--- src/rtl/bcd_updown_counter_n.sv ---
// N-digit BCD up/down counter with tick prescaler, load, wrap/saturate and seven-segment decode.
// Optional leading-zero blanking on the hex outputs when BCD_CNT_LZB_EN is defined.
module bcd_updown_counter_n #(
  parameter int DIGITS   = 4,
  parameter int TICK_DIV = 50000000
) (
  input  logic                  CLOCK_50,
  input  logic                  reset,
  input  logic                  enable,
  input  logic                  up,
  input  logic                  sat,
  input  logic                  load,
  input  logic [4*DIGITS-1:0]   load_val,
  output logic [4*DIGITS-1:0]   bcd,
  output logic [7*DIGITS-1:0]   hex,
  output logic                  tick,
  output logic                  tc
);

  localparam int PW = (TICK_DIV > 1) ? $clog2(TICK_DIV) : 1;
  localparam logic [PW-1:0] PRESC_LAST = PW'(TICK_DIV - 1);

  logic [PW-1:0]       r_presc;
  logic [4*DIGITS-1:0] r_bcd;
  logic                r_tc;

  logic [4*DIGITS-1:0] w_inc;
  logic [4*DIGITS-1:0] w_dec;
  logic [4*DIGITS-1:0] w_load_clamped;
  logic [DIGITS:0]     w_carry;
  logic [DIGITS:0]     w_borrow;
  logic                w_wrap;

  function automatic logic [6:0] seg7(input logic [3:0] d);
    logic [6:0] s;
    case (d)
      4'd0:    s = 7'b1000000;
      4'd1:    s = 7'b1111001;
      4'd2:    s = 7'b0100100;
      4'd3:    s = 7'b0110000;
      4'd4:    s = 7'b0011001;
      4'd5:    s = 7'b0010010;
      4'd6:    s = 7'b0000010;
      4'd7:    s = 7'b1111000;
      4'd8:    s = 7'b0000000;
      4'd9:    s = 7'b0010000;
      default: s = 7'b1111111;
    endcase
    return s;
  endfunction

  assign w_carry[0]  = 1'b1;
  assign w_borrow[0] = 1'b1;

`ifdef BCD_CNT_LZB_EN
  // w_zero_hi[i]: digit i and every digit above it are zero
  logic [DIGITS:1] w_zero_hi;
  assign w_zero_hi[DIGITS] = 1'b1;
`endif

  generate
    for (genvar gi = 0; gi < DIGITS; gi++) begin : g_digit
      logic [3:0] w_d;
      logic [3:0] w_ld;
      assign w_d  = r_bcd[4*gi +: 4];
      assign w_ld = load_val[4*gi +: 4];

      assign w_inc[4*gi +: 4]  = !w_carry[gi]  ? w_d : ((w_d == 4'd9) ? 4'd0 : w_d + 4'd1);
      assign w_carry[gi+1]     = w_carry[gi] && (w_d == 4'd9);
      assign w_dec[4*gi +: 4]  = !w_borrow[gi] ? w_d : ((w_d == 4'd0) ? 4'd9 : w_d - 4'd1);
      assign w_borrow[gi+1]    = w_borrow[gi] && (w_d == 4'd0);

      assign w_load_clamped[4*gi +: 4] = (w_ld > 4'd9) ? 4'd9 : w_ld;

`ifdef BCD_CNT_LZB_EN
      if (gi == 0) begin : g_lsd
        assign hex[7*gi +: 7] = seg7(w_d);
      end else begin : g_upper
        if (gi < DIGITS - 1) begin : g_mid
          assign w_zero_hi[gi] = (w_d == 4'd0) && w_zero_hi[gi+1];
        end else begin : g_top
          assign w_zero_hi[gi] = (w_d == 4'd0);
        end
        assign hex[7*gi +: 7] = w_zero_hi[gi] ? 7'b1111111 : seg7(w_d);
      end
`else
      assign hex[7*gi +: 7] = seg7(w_d);
`endif
    end
  endgenerate

  // Boundary reached: all-9s going up or all-0s going down
  assign w_wrap = up ? w_carry[DIGITS] : w_borrow[DIGITS];
  assign tick   = (r_presc == PRESC_LAST);

  always_ff @(posedge CLOCK_50 or negedge reset) begin
    if (!reset) begin
      r_presc <= '0;
      r_bcd   <= '0;
      r_tc    <= 1'b0;
    end else begin
      r_tc <= 1'b0;
      if (load) begin
        r_bcd   <= w_load_clamped;
        r_presc <= '0;
      end else begin
        r_presc <= tick ? '0 : r_presc + 1'b1;
        if (tick && enable) begin
          r_tc <= w_wrap;
          if (!(sat && w_wrap))
            r_bcd <= up ? w_inc : w_dec;
        end
      end
    end
  end

  assign bcd = r_bcd;
  assign tc  = r_tc;

endmodule

--- config.mk ---
export PLATFORM = asap7
export DESIGN_NAME = bcd_updown_counter_n
export DESIGN_NICKNAME = d
export VERILOG_FILES = /design/src/rtl/bcd_updown_counter_n.sv
export SDC_FILE = /design/constraint.sdc
export NUM_CORES = 1
export LEC_CHECK = 0
export BUFFER_PORTS_ARGS = -buffer_cell BUFx3_ASAP7_75t_R
export CELL_PAD_IN_SITES_DETAIL_PLACEMENT = 1
export CELL_PAD_IN_SITES_GLOBAL_PLACEMENT = 1
export CORE_ASPECT_RATIO = 0.6
export CORE_MARGIN = 1
export CORE_UTILIZATION = 49
export CORNER = WC
export DETAILED_ROUTE_END_ITERATION = 10
export PLACE_DENSITY_LB_ADDON = 0.1
export SLEW_MARGIN = 20
export SYNTH_ARGS = -nofsm -noshare
export SYNTH_HDL_FRONTEND = slang
export SYNTH_SLANG_ARGS = --single-unit
--- constraint.sdc ---
# times in ps, capacitances in fF
create_clock -name CLOCK_50 -period 1370 [get_ports CLOCK_50]
set_input_delay 274 -clock CLOCK_50 [delete_from_list [all_inputs] [get_ports CLOCK_50]]
set_output_delay 274 -clock CLOCK_50 [all_outputs]
set_load 0.5 [all_outputs]
======== Yosys cells after proc, flatten, opt, wreduce, memory -nomap -nowiden ========
Memory sizes are Yosys's and may differ from the RTL's.
Index checks and enable logic that the tools add are counted.
word-level totals
  word-level logic and storage cells ...... 79
  output and inout port bits .............. 46
  bits in latches ......................... 0
  input port bits ......................... 22
  memory bits (writable) .................. 0
  memories kept ........................... 4
  ROM bits ................................ 448
  register bits ........................... 43
memory list
  name             depth  width  read ports  clocked after Yosys merged registers in  write ports  line  RTL
  (no name shown)  16     7      1           0                                        0            36    case (d)
  (no name shown)  16     7      1           0                                        0            36
  (no name shown)  16     7      1           0                                        0            36
  (no name shown)  16     7      1           0                                        0            36
operators by class
  reduce and logical (&&, ||, !) cells .... 20
  shifts and indexed selects .............. 0
  magnitude comparators ................... 4
  eq/ne operators ......................... 9
  div/mod/pow operators ................... 0
  multipliers ............................. 0
  add/subtract/negate cells ............... 9
  bitwise logic cells ..................... 0
  mux-type cells .......................... 27
operators with widths
  operator               count
  $mux 4                 18
  $mux 16                4
  $mux 26                2
  $add 26x1->26 const B  1
  $eq 26x26->1 const B   1
  $add 4x1->4 const B    4
  $eq 4x4->1 const B     4
  $gt 4x4->1 const B     4
  $logic_not 4->1        4
  $sub 4x1->4 const B    4
  $reduce_and 4->1       3
  $ne 3x1->1 const B     3
  $reduce_bool 3->1      3
  $logic_and 1x1->1      8
  $mux 1                 3
  $ne 2x2->1 const B     1
  $reduce_and 2->1       1
  $reduce_bool 2->1      1

======== Depth between registers and ports, before layout ========
Gate-level depths: netlist of run 1.
  word-level depth ........................ 9
  depth in mapped cells ................... 9
  depth with buffers taken out ............ 6

======== Worst setup path after synthesis of run 1 ========
OpenSTA, ideal clock, no wires.
  path kind ............................... input-to-reg
  start ................................... in up
  end ..................................... reg r_bcd[12] (netlist: bcd[12])
  buffers on the path ..................... 1
  data required time ...................... 1335.2 ps
  slack ................................... 707.3 ps
  stages .................................. 7
  data arrival time ....................... 627.9 ps
  setup time .............................. 34.8 ps
  cell sequence ........................... BUFx2 > INVx1 > AND4x1 > AO31x2 > AND5x1 > AO21x1 > AO21x1
on the way
  word-level cells in the longest chain between the ends .. 4
  elaborated cells between the ends (all ways) .. 10
  those cells by class .................... eq/ne (2); mux (5); reduce/logical (3)
RTL lines
  what                                                          line     RTL
  start: declaration                                            10       input logic up,
  $mux 1 or $mux 16 (tied branches)                             93, 111
  $logic_and 1x1->1 or $mux 16 (tied branches)                  110      if (!(sat && w_wrap))
  $ne 2x2->1 (no source line) or $mux 16 (tied branches)        -
  $reduce_and 4->1 (no source line) or $mux 16 (tied branches)  -
  end signal: assignment                                        104      r_bcd <= w_load_clamped;
  end signal: assignment                                        111      r_bcd <= up ? w_inc : w_dec;
  end: declaration                                              24       logic [4*DIGITS-1:0] r_bcd;
Several ways; a longest one is shown, not always the timed one. The select of a mux whose other input is x is not followed.
A chain may end at the register's enable or synchronous reset.

======== Worst setup path after layout of run 1 ========
  start ................................... reg r_bcd[8] (netlist: bcd[8])
  end ..................................... out hex[17]
on the way
  word-level cells in the longest chain between the ends .. 1
RTL lines
  what              line  RTL
  $mem_v2 16x7      -
  end: declaration  15    output logic [7*DIGITS-1:0] hex,
Every way passes these cells.

==> impl_results.rst, run 1 <==
.. list-table::
   :header-rows: 1

   * - Metric
     - Value
   * - Status
     - finished clean
   * - Share of total power in sequential cells
     - 30.8%
   * - Cell leakage power
     - 612 nW
   * - Distinct cell type count of the synthesized netlist
     - 37
   * - Clock-pin slew of the registers on the worst-case setup and hold paths
     - 40 ps
   * - Internal Dissipation
     - 0.0000541 W
   * - Proportion of netlist area held by the largest area contributor
     - 30.9%
   * - Net load switching power
     - between 0.00003 and 0.00004 W
   * - Launching element type of the critical path
     - register
   * - Worst-path maximum fanout
     - 13
   * - Clock share of power
     - about 20%
   * - Yosys warnings
     - 1
   * - Fin Clk Skew
     - around 6.4 ps
   * - Chip width
     - ~15 um
   * - Dominant register cell in the synthesized netlist
     - DFFASRHQNx1_ASAP7_75t_R
   * - Standard cell core area
     - 104 um2
   * - Crit share post-route
     - 57.0%
   * - Cell chosen for the clock root
     - BUFx4_ASAP7_75t_R
   * - Critical Path AT
     - between 500 and 600 ps
   * - Row cnt
     - 29
   * - Die Area
     - 155 um2
   * - Number of vias per cell
     - 7.77
   * - Number of antenna cells inserted
     - 0
   * - Max-slew violations
     - 0
   * - Post-cts sizing count
     - 0
   * - Worst-Skew Late Latency
     - 85 ps
   * - Max rail drop VDD
     - roughly 0.00056 V
   * - Number of failing setup endpoints in the final timing report
     - 0
   * - Seq/Total Area, Yosys
     - 30.9%
   * - Detailed Routing Iterations Pass 1
     - 3
   * - Fraction of power spent switching nets
     - 39.3%
   * - Buffers added on ports
     - 67
   * - Clock tree from TritonCTS
     - done
   * - Post-CTS setup buffer count
     - 0
   * - Total CTS buffers
     - 5
   * - Number of I/O pins
     - 68
   * - Hold path startpoint
     - r_presc[4]
   * - Die H
     - 10.0 um
   * - Number of remaining DRC errors
     - 0
   * - Number of sinks on the clock net
     - 43
   * - Maximum achievable frequency
     - 1.28 GHz
   * - Critical Path Start
     - bcd[8]
   * - H-tree depth
     - 2
   * - Aggregate negative setup slack
     - 0 ps
   * - Routed Wire Length
     - 1.28 mm
   * - Dpl hpwl
     - ~1000 um
   * - Wire length per cell
     - 2.25 um
   * - Via Count
     - 4413
   * - Post-Place Cell Area
     - 59.7 um2
   * - Slew HR
     - 28.4%
   * - Starting DRC count in detailed routing
     - 122
   * - Starting utilization of the core area
     - roughly half
   * - Shortest period the worst path allows
     - 781 ps
   * - Portion of total power attributed to combinational logic
     - 48.9%
   * - Share of layout cells above drive strength 1
     - between 30 and 40%
   * - Cell with the most instances after synthesis
     - DFFASRHQNx1_ASAP7_75t_R
   * - Vias in the first global route
     - 3966
   * - Maximum number of pins on one net before global-route repair
     - 44
   * - Count of antenna-violating nets left after detailed routing
     - 0
   * - Synth area leaders
     - DFFASRHQNx1_ASAP7_75t_R (31%), AO21x1_ASAP7_75t_R (7.0%), NAND2x1_ASAP7_75t_R (5.1%)
   * - Yosys top cell by area
     - DFFASRHQNx1_ASAP7_75t_R
   * - Post-synthesis instance area
     - 52.8 um2
   * - Beginning of the worst register-to-register path
     - r_presc[1]
   * - Layout area overhead
     - 14.8%
   * - Hold-fix buffers at CTS
     - 0
   * - Required @ worst endpoint
     - 1096 ps
   * - # nets final
     - about 530
   * - Power per cell area
     - between 1000 and 1500 nW/um2
   * - Residual overflow from global routing
     - 0
   * - Commonest cells in the synthesized netlist
     - DFFASRHQNx1_ASAP7_75t_R (43), AO21x1_ASAP7_75t_R (42), INVx1_ASAP7_75t_R (32), NAND2x1_ASAP7_75t_R (31), BUFx2_ASAP7_75t_R (29)
   * - #FFs+latches synth
     - 43
   * - Hold Path Class
     - reg -> reg
   * - Crit path kind
     - reg -> out
   * - RSZ-0062 raised after global routing
     - no
   * - Cells after synthesis
     - 424
   * - Crit. End Element
     - output port
   * - Share of async-settable or async-resettable flops after synthesis
     - between 90% and 100%
   * - MaxCap Viol Count
     - 0
   * - Slew @ Worst Pin
     - 229 ps
   * - Final weighted congestion of routability-driven global placement
     - 0.561
   * - CTS Buffer Depth
     - 2
   * - Average footprint of a synthesized cell
     - 0.124 um2
   * - Final instance area
     - 60.6 um2
   * - Wire length of the first global-routing pass
     - 1.99 mm
   * - Combined global-route utilization of all metal layers
     - about a tenth
   * - Hold Vio Cnt, Final
     - 0
## final timing paths
kind / to / slack (ps) / depth (start not counted)
min in group asynchronous: r_presc[21] / 212 / 1
setup reg to reg: r_presc[22] / 748 / 6
hold / removal: r_presc[4] / 101 / 2
setup / recovery: hex[17] / 589 / 6
max in group asynchronous: bcd[13] / 1101 / 1
hold reg to reg: r_presc[4] / 101 / 2
## cell families (layout without fill, tap and decap cells)
logic type	after synthesis	after routing	share of synthesized area [%]
other cells	1	43	0.0829
buf+inv	64	108	7.49
simple gates	174	174	30.3
xor+xnor	14	14	4.28
flops	43	43	30.9
compound gates	128	128	26.9
## registers in the layout, summed over array words and instances, names as in the netlist
| register | count |
|---|---|
| r_presc | 26 |
| bcd | 16 |
| tc | 1 |
## power by group through the flow
stage | sequential, W | combinational [W] | clock, W
finish | 0.0000278 | 0.0000441 | 0.0000183
global placement | 0.0000282 | 0.0000437 | 0
CTS | 0.0000276 | 0.0000443 | 0.0000186
floorplan | 0.0000228 | 0.0000349 | 0
detailed placement | 0.0000283 | 0.0000441 | 0
global route | 0.0000281 | 0.0000464 | 0.0000194
## layer usage
metal / wire length, um / track usage [%] / vias to the layer above
M7: 0 / 0 / -
M6: 0 / 0 / 0
M5: 44 / 2.31 / 0
M4: 126 / 2.68 / 52
M3: 545 / 17.3 / 306
M2: 559 / 25.9 / 2422
M1: - / - / 1633
## cell usage in the layout (no fill, tap or decap), types with 2 or more instances in the layout
cell	instances
BUFx4_ASAP7_75t_R	5
DFFASRHQNx1_ASAP7_75t_R	43
OR2x2_ASAP7_75t_R	11
AO22x1_ASAP7_75t_R	2
OA21x2_ASAP7_75t_R	24
AND2x2_ASAP7_75t_R	23
XOR2x2_ASAP7_75t_R	8
AND3x1_ASAP7_75t_R	28
AOI211x1_ASAP7_75t_R	6
INVx1_ASAP7_75t_R	32
AO21x1_ASAP7_75t_R	42
OR5x1_ASAP7_75t_R	2
OR2x4_ASAP7_75t_R	2
AO221x1_ASAP7_75t_R	4
AND5x1_ASAP7_75t_R	6
OR4x1_ASAP7_75t_R	7
OA211x2_ASAP7_75t_R	9
AOI21x1_ASAP7_75t_R	9
AND4x1_ASAP7_75t_R	14
OAI22x1_ASAP7_75t_R	2
OAI21x1_ASAP7_75t_R	19
NOR2x1_ASAP7_75t_R	20
BUFx3_ASAP7_75t_R	67
AO32x1_ASAP7_75t_R	5
XNOR2x2_ASAP7_75t_R	5
TIEHIx1_ASAP7_75t_R	43
NAND2x1_ASAP7_75t_R	31
AO33x2_ASAP7_75t_R	2
AOI22x1_ASAP7_75t_R	2
OR3x1_ASAP7_75t_R	26
## final cells by class
type,instances,area [um2]
clock buffers,6,0.685
clock inverters,2,0.190
fillers,778,43.9
inverters,32,1.40
multi-input cells,316,32.5
flip-flops and latches,43,16.3
well taps,58,1.69
tie cells,43,1.88
repair buffers,68,5.93
## stage by stage
stage                     std cells  util [%]  setup WS, ps  hold WS, ps  power [W]
after floorplan                 466         -           707         98.9  0.0000577
after global placement          560      57.1           674          103  0.0000719
after detailed placement        560      57.1           663          103  0.0000724
after CTS                       568      58.0           593          102  0.0000906
after global routing            568      58.0           573          106  0.0000938
final                           568      58.0           589          101  0.0000901
## critical path: stages, from the launching register on
cell and delay (ps):
DFFASRHQNx1_ASAP7_75t_R 166, INVx1_ASAP7_75t_R 78, AND3x1_ASAP7_75t_R 48, AO21x1_ASAP7_75t_R 35, AND2x2_ASAP7_75t_R 33, OR2x2_ASAP7_75t_R 36, BUFx3_ASAP7_75t_R 26
Power figures use the tool's default switching activity.
==> run 2, diff against run 1 <==
CORE_UTILIZATION = 41   (was 49)
clock period = 710 ps   (was 1370 ps; I/O delays follow)
==> run 2 against run 1 <==
Design area grew 1.3%; routed wire length grew 0.63%; sequential share of layout area shrank 0.34 points; global-route usage shrank 1.1 points; clock-buffer cell count grew 1; non-clock buffer count grew 8.
==> impl_results.rst, run 2 (synthesis results as in run 1) <==
.. list-table::
   :header-rows: 1

   * - Metric
     - Value
   * - Clock-pin slew of the registers on the worst-case setup and hold paths
     - 41 ps (about the same)
   * - Number of failing setup endpoints in the final timing report
     - 0 (unchanged)
   * - Via Count
     - 4354 (-1.3%)
   * - Shortest period the worst path allows
     - 621 ps
   * - Die H
     - 10.8 um (+7.5%)
   * - Share of total power in sequential cells
     - 28.3% (-2.5 points)
   * - Vias in the first global route
     - 3924 (-1.1%)
   * - Final instance area
     - 61.3 um2 (+1.3%)
   * - Aggregate negative setup slack
     - 0 ps (unchanged)
   * - Top Usage Layer GRT
     - M2
   * - Setup slack at placement
     - 133 ps (-530 ps)
   * - Maximum number of pins on one net before global-route repair
     - 44 (unchanged)
   * - M4 usage
     - 2.63% (-0.047 points)
   * - Share of layout cells above drive strength 1
     - 33.4% (+1.0 points)
   * - Detailed Routing Iterations Pass 1
     - 4 (+1)
   * - Post-cts sizing count
     - 0 (unchanged)
   * - Clock share of power
     - 20.5% (+0.2 points)
   * - M3 Usage GRT
     - 14.0% (-3.3 points)
   * - Wire length of the first global-routing pass
     - 2.02 mm (+1.6%)
   * - Total CTS buffers
     - 5 (unchanged)
   * - Flip-flop count of the largest register after layout
     - 26 (unchanged)
   * - Number of I/O pins
     - 68 (unchanged)
   * - Starting DRC count in detailed routing
     - 116 (-4.9%)
   * - Critical Path AT
     - 479 ps (-28 ps)
   * - Crit. End Element
     - output port
   * - Biggest register
     - r_presc
   * - Row cnt
     - 32 (+10%)
   * - Fin Clk Skew
     - 6.36 ps (-0.0251 ps)
   * - Most frequent standard cell in the layout excluding fill and tap cells
     - BUFx3_ASAP7_75t_R
   * - Dpl hpwl
     - 985 um (+0.89%)
   * - Clock tree from TritonCTS
     - done
   * - Number of remaining DRC errors
     - 0 (unchanged)
   * - Number of sinks on the clock net
     - 43 (unchanged)
   * - Power per cell area
     - 2840 nW/um2 (+91%)
   * - Slew HR
     - 35.9% (+7.4 points)
   * - Routed Wire Length
     - 1.28 mm (+0.63%)
   * - Wire length per cell
     - 2.21 um (-1.8%)
   * - Crit path kind
     - reg -> out
   * - Fraction of power spent switching nets
     - 38.7% (-0.58 points)
   * - Maximum achievable frequency
     - about 1.6 GHz
   * - Cell leakage power
     - 621 nW (+1.4%)
   * - Max-slew violations
     - 0 (unchanged)
   * - Hold-fix buffers at CTS
     - 0 (unchanged)
   * - Number of antenna cells inserted
     - 0 (unchanged)
   * - Most used cells in the layout excluding fill and tap cells
     - BUFx3_ASAP7_75t_R (68), DFFASRHQNx1_ASAP7_75t_R (43), TIEHIx1_ASAP7_75t_R (43)
   * - Launching element type of the critical path
     - register
   * - Crit share post-route
     - 87.5%
   * - Post-Place Cell Area
     - 60.4 um2 (+1.3%)
   * - Hold Worst Slack
     - 81.0 ps (-20.4 ps)
   * - Final weighted congestion of routability-driven global placement
     - 0.591 (+5.4%)
   * - Cell chosen for the clock root
     - BUFx4_ASAP7_75t_R
   * - # nets final
     - 539 (+1.5%)
   * - Total power consumption of the routed design
     - 0.000174 W (+94%)
   * - Status
     - finished clean
   * - Count of antenna-violating nets left after detailed routing
     - 0 (unchanged)
   * - Hold Vio Cnt, Final
     - 0 (unchanged)
   * - Starting utilization of the core area
     - 41.9% (-8.6 points)
   * - Buffers added on ports
     - 67 (unchanged)
   * - Slew @ Worst Pin
     - 205 ps (-23.8 ps)
   * - Internal Dissipation
     - 0.000106 W (+96%)
   * - M2 routing resource usage after global routing
     - 24.4% (-1.5 points)
   * - RSZ-0062 raised after global routing
     - no
   * - Portion of total power attributed to combinational logic
     - 51.2% (+2.3 points)
   * - Hold Path Class
     - in -> async
   * - Combined global-route utilization of all metal layers
     - 8.73% (-1.1 points)
   * - Chip width
     - 16.6 um (+8.1%)
   * - Die Area
     - 180 um2 (+16%)
   * - Worst-Skew Late Latency
     - 84 ps (about the same)
   * - Max rail drop VDD
     - 0.000894 V (+61%)
   * - CTS Buffer Depth
     - 2 (unchanged)
   * - MaxCap Viol Count
     - 0 (unchanged)
   * - Required @ worst endpoint
     - 568 ps (-528 ps)
   * - H-tree depth
     - 2 (unchanged)
   * - Worst-case setup margin in the final layout
     - 89.0 ps (-500 ps)
   * - Layout area overhead
     - 16.2%
   * - Post-CTS setup buffer count
     - 0 (unchanged)
   * - Worst-path maximum fanout
     - 5 (-8)
   * - Standard cell core area
     - 126 um2 (+21%)
   * - Number of vias per cell
     - 7.48 (-3.7%)
   * - Net load switching power
     - 0.0000675 W (+91%)
   * - Residual overflow from global routing
     - 0 (unchanged)
==> run 2: cell type report <==
cell class / instances / area [um2]
well taps: 64 / 1.87
clock buffers: 7 / 0.787
clock inverters: 1 / 0.0875
multi-input cells: 316 / 32.5
fillers: 873 / 64.6
inverters: 32 / 1.40
repair buffers: 76 / 6.53
tie cells: 43 / 1.88
flip-flops and latches: 43 / 16.3
==> run 2: routing by layer <==
metal / vias up / routed length [um]
M4: 45 / 124
M2: 2411 / 598
M3: 248 / 520
M6: 0 / 0
M1: 1650 / -
M7: - / 0
M5: 0 / 40
==> run 2: through the flow <==
step	cells	utilization (%)
2_1_floorplan	466	-
3_3_place_gp	574	48.0
3_5_place_dp	574	48.0
4_1_cts	582	48.7
5_1_grt	582	48.7
6_report	582	48.7
==> run 2: final timing paths <==
path                            slack [ps]        start          end  depth (start not counted)
worst min register to register         108  r_presc[22]  r_presc[22]                          2
min in group CLOCK_50                  102       enable           tc                          3
max in group asynchronous              571        reset      bcd[12]                          1
worst min-delay path                    81        reset   r_presc[4]                          1
worst max register to register         148   r_presc[1]  r_presc[22]                          6
worst max-delay path                    89  r_presc[12]         tick                          5
==> run 2: power groups by stage <==
stage | sequential (W) | clock [W] | combinational [W]
3_3_place_gp | 0.0000503 | 0 | 0.0000895
6_report | 0.0000493 | 0.0000358 | 0.0000894
3_5_place_dp | 0.0000504 | 0 | 0.0000899
2_1_floorplan | 0.0000440 | 0 | 0.0000669
4_1_cts | 0.0000493 | 0.0000362 | 0.0000902
5_1_grt | 0.0000498 | 0.0000379 | 0.0000950
==> run 2: worst max-delay path, cell delays in order, from the launching register on <==
cell,delay (ps)
DFFASRHQNx1_ASAP7_75t_R,121
OR4x1_ASAP7_75t_R,91
INVx1_ASAP7_75t_R,39
AND4x1_ASAP7_75t_R,60
AND3x1_ASAP7_75t_R,51
BUFx3_ASAP7_75t_R,31
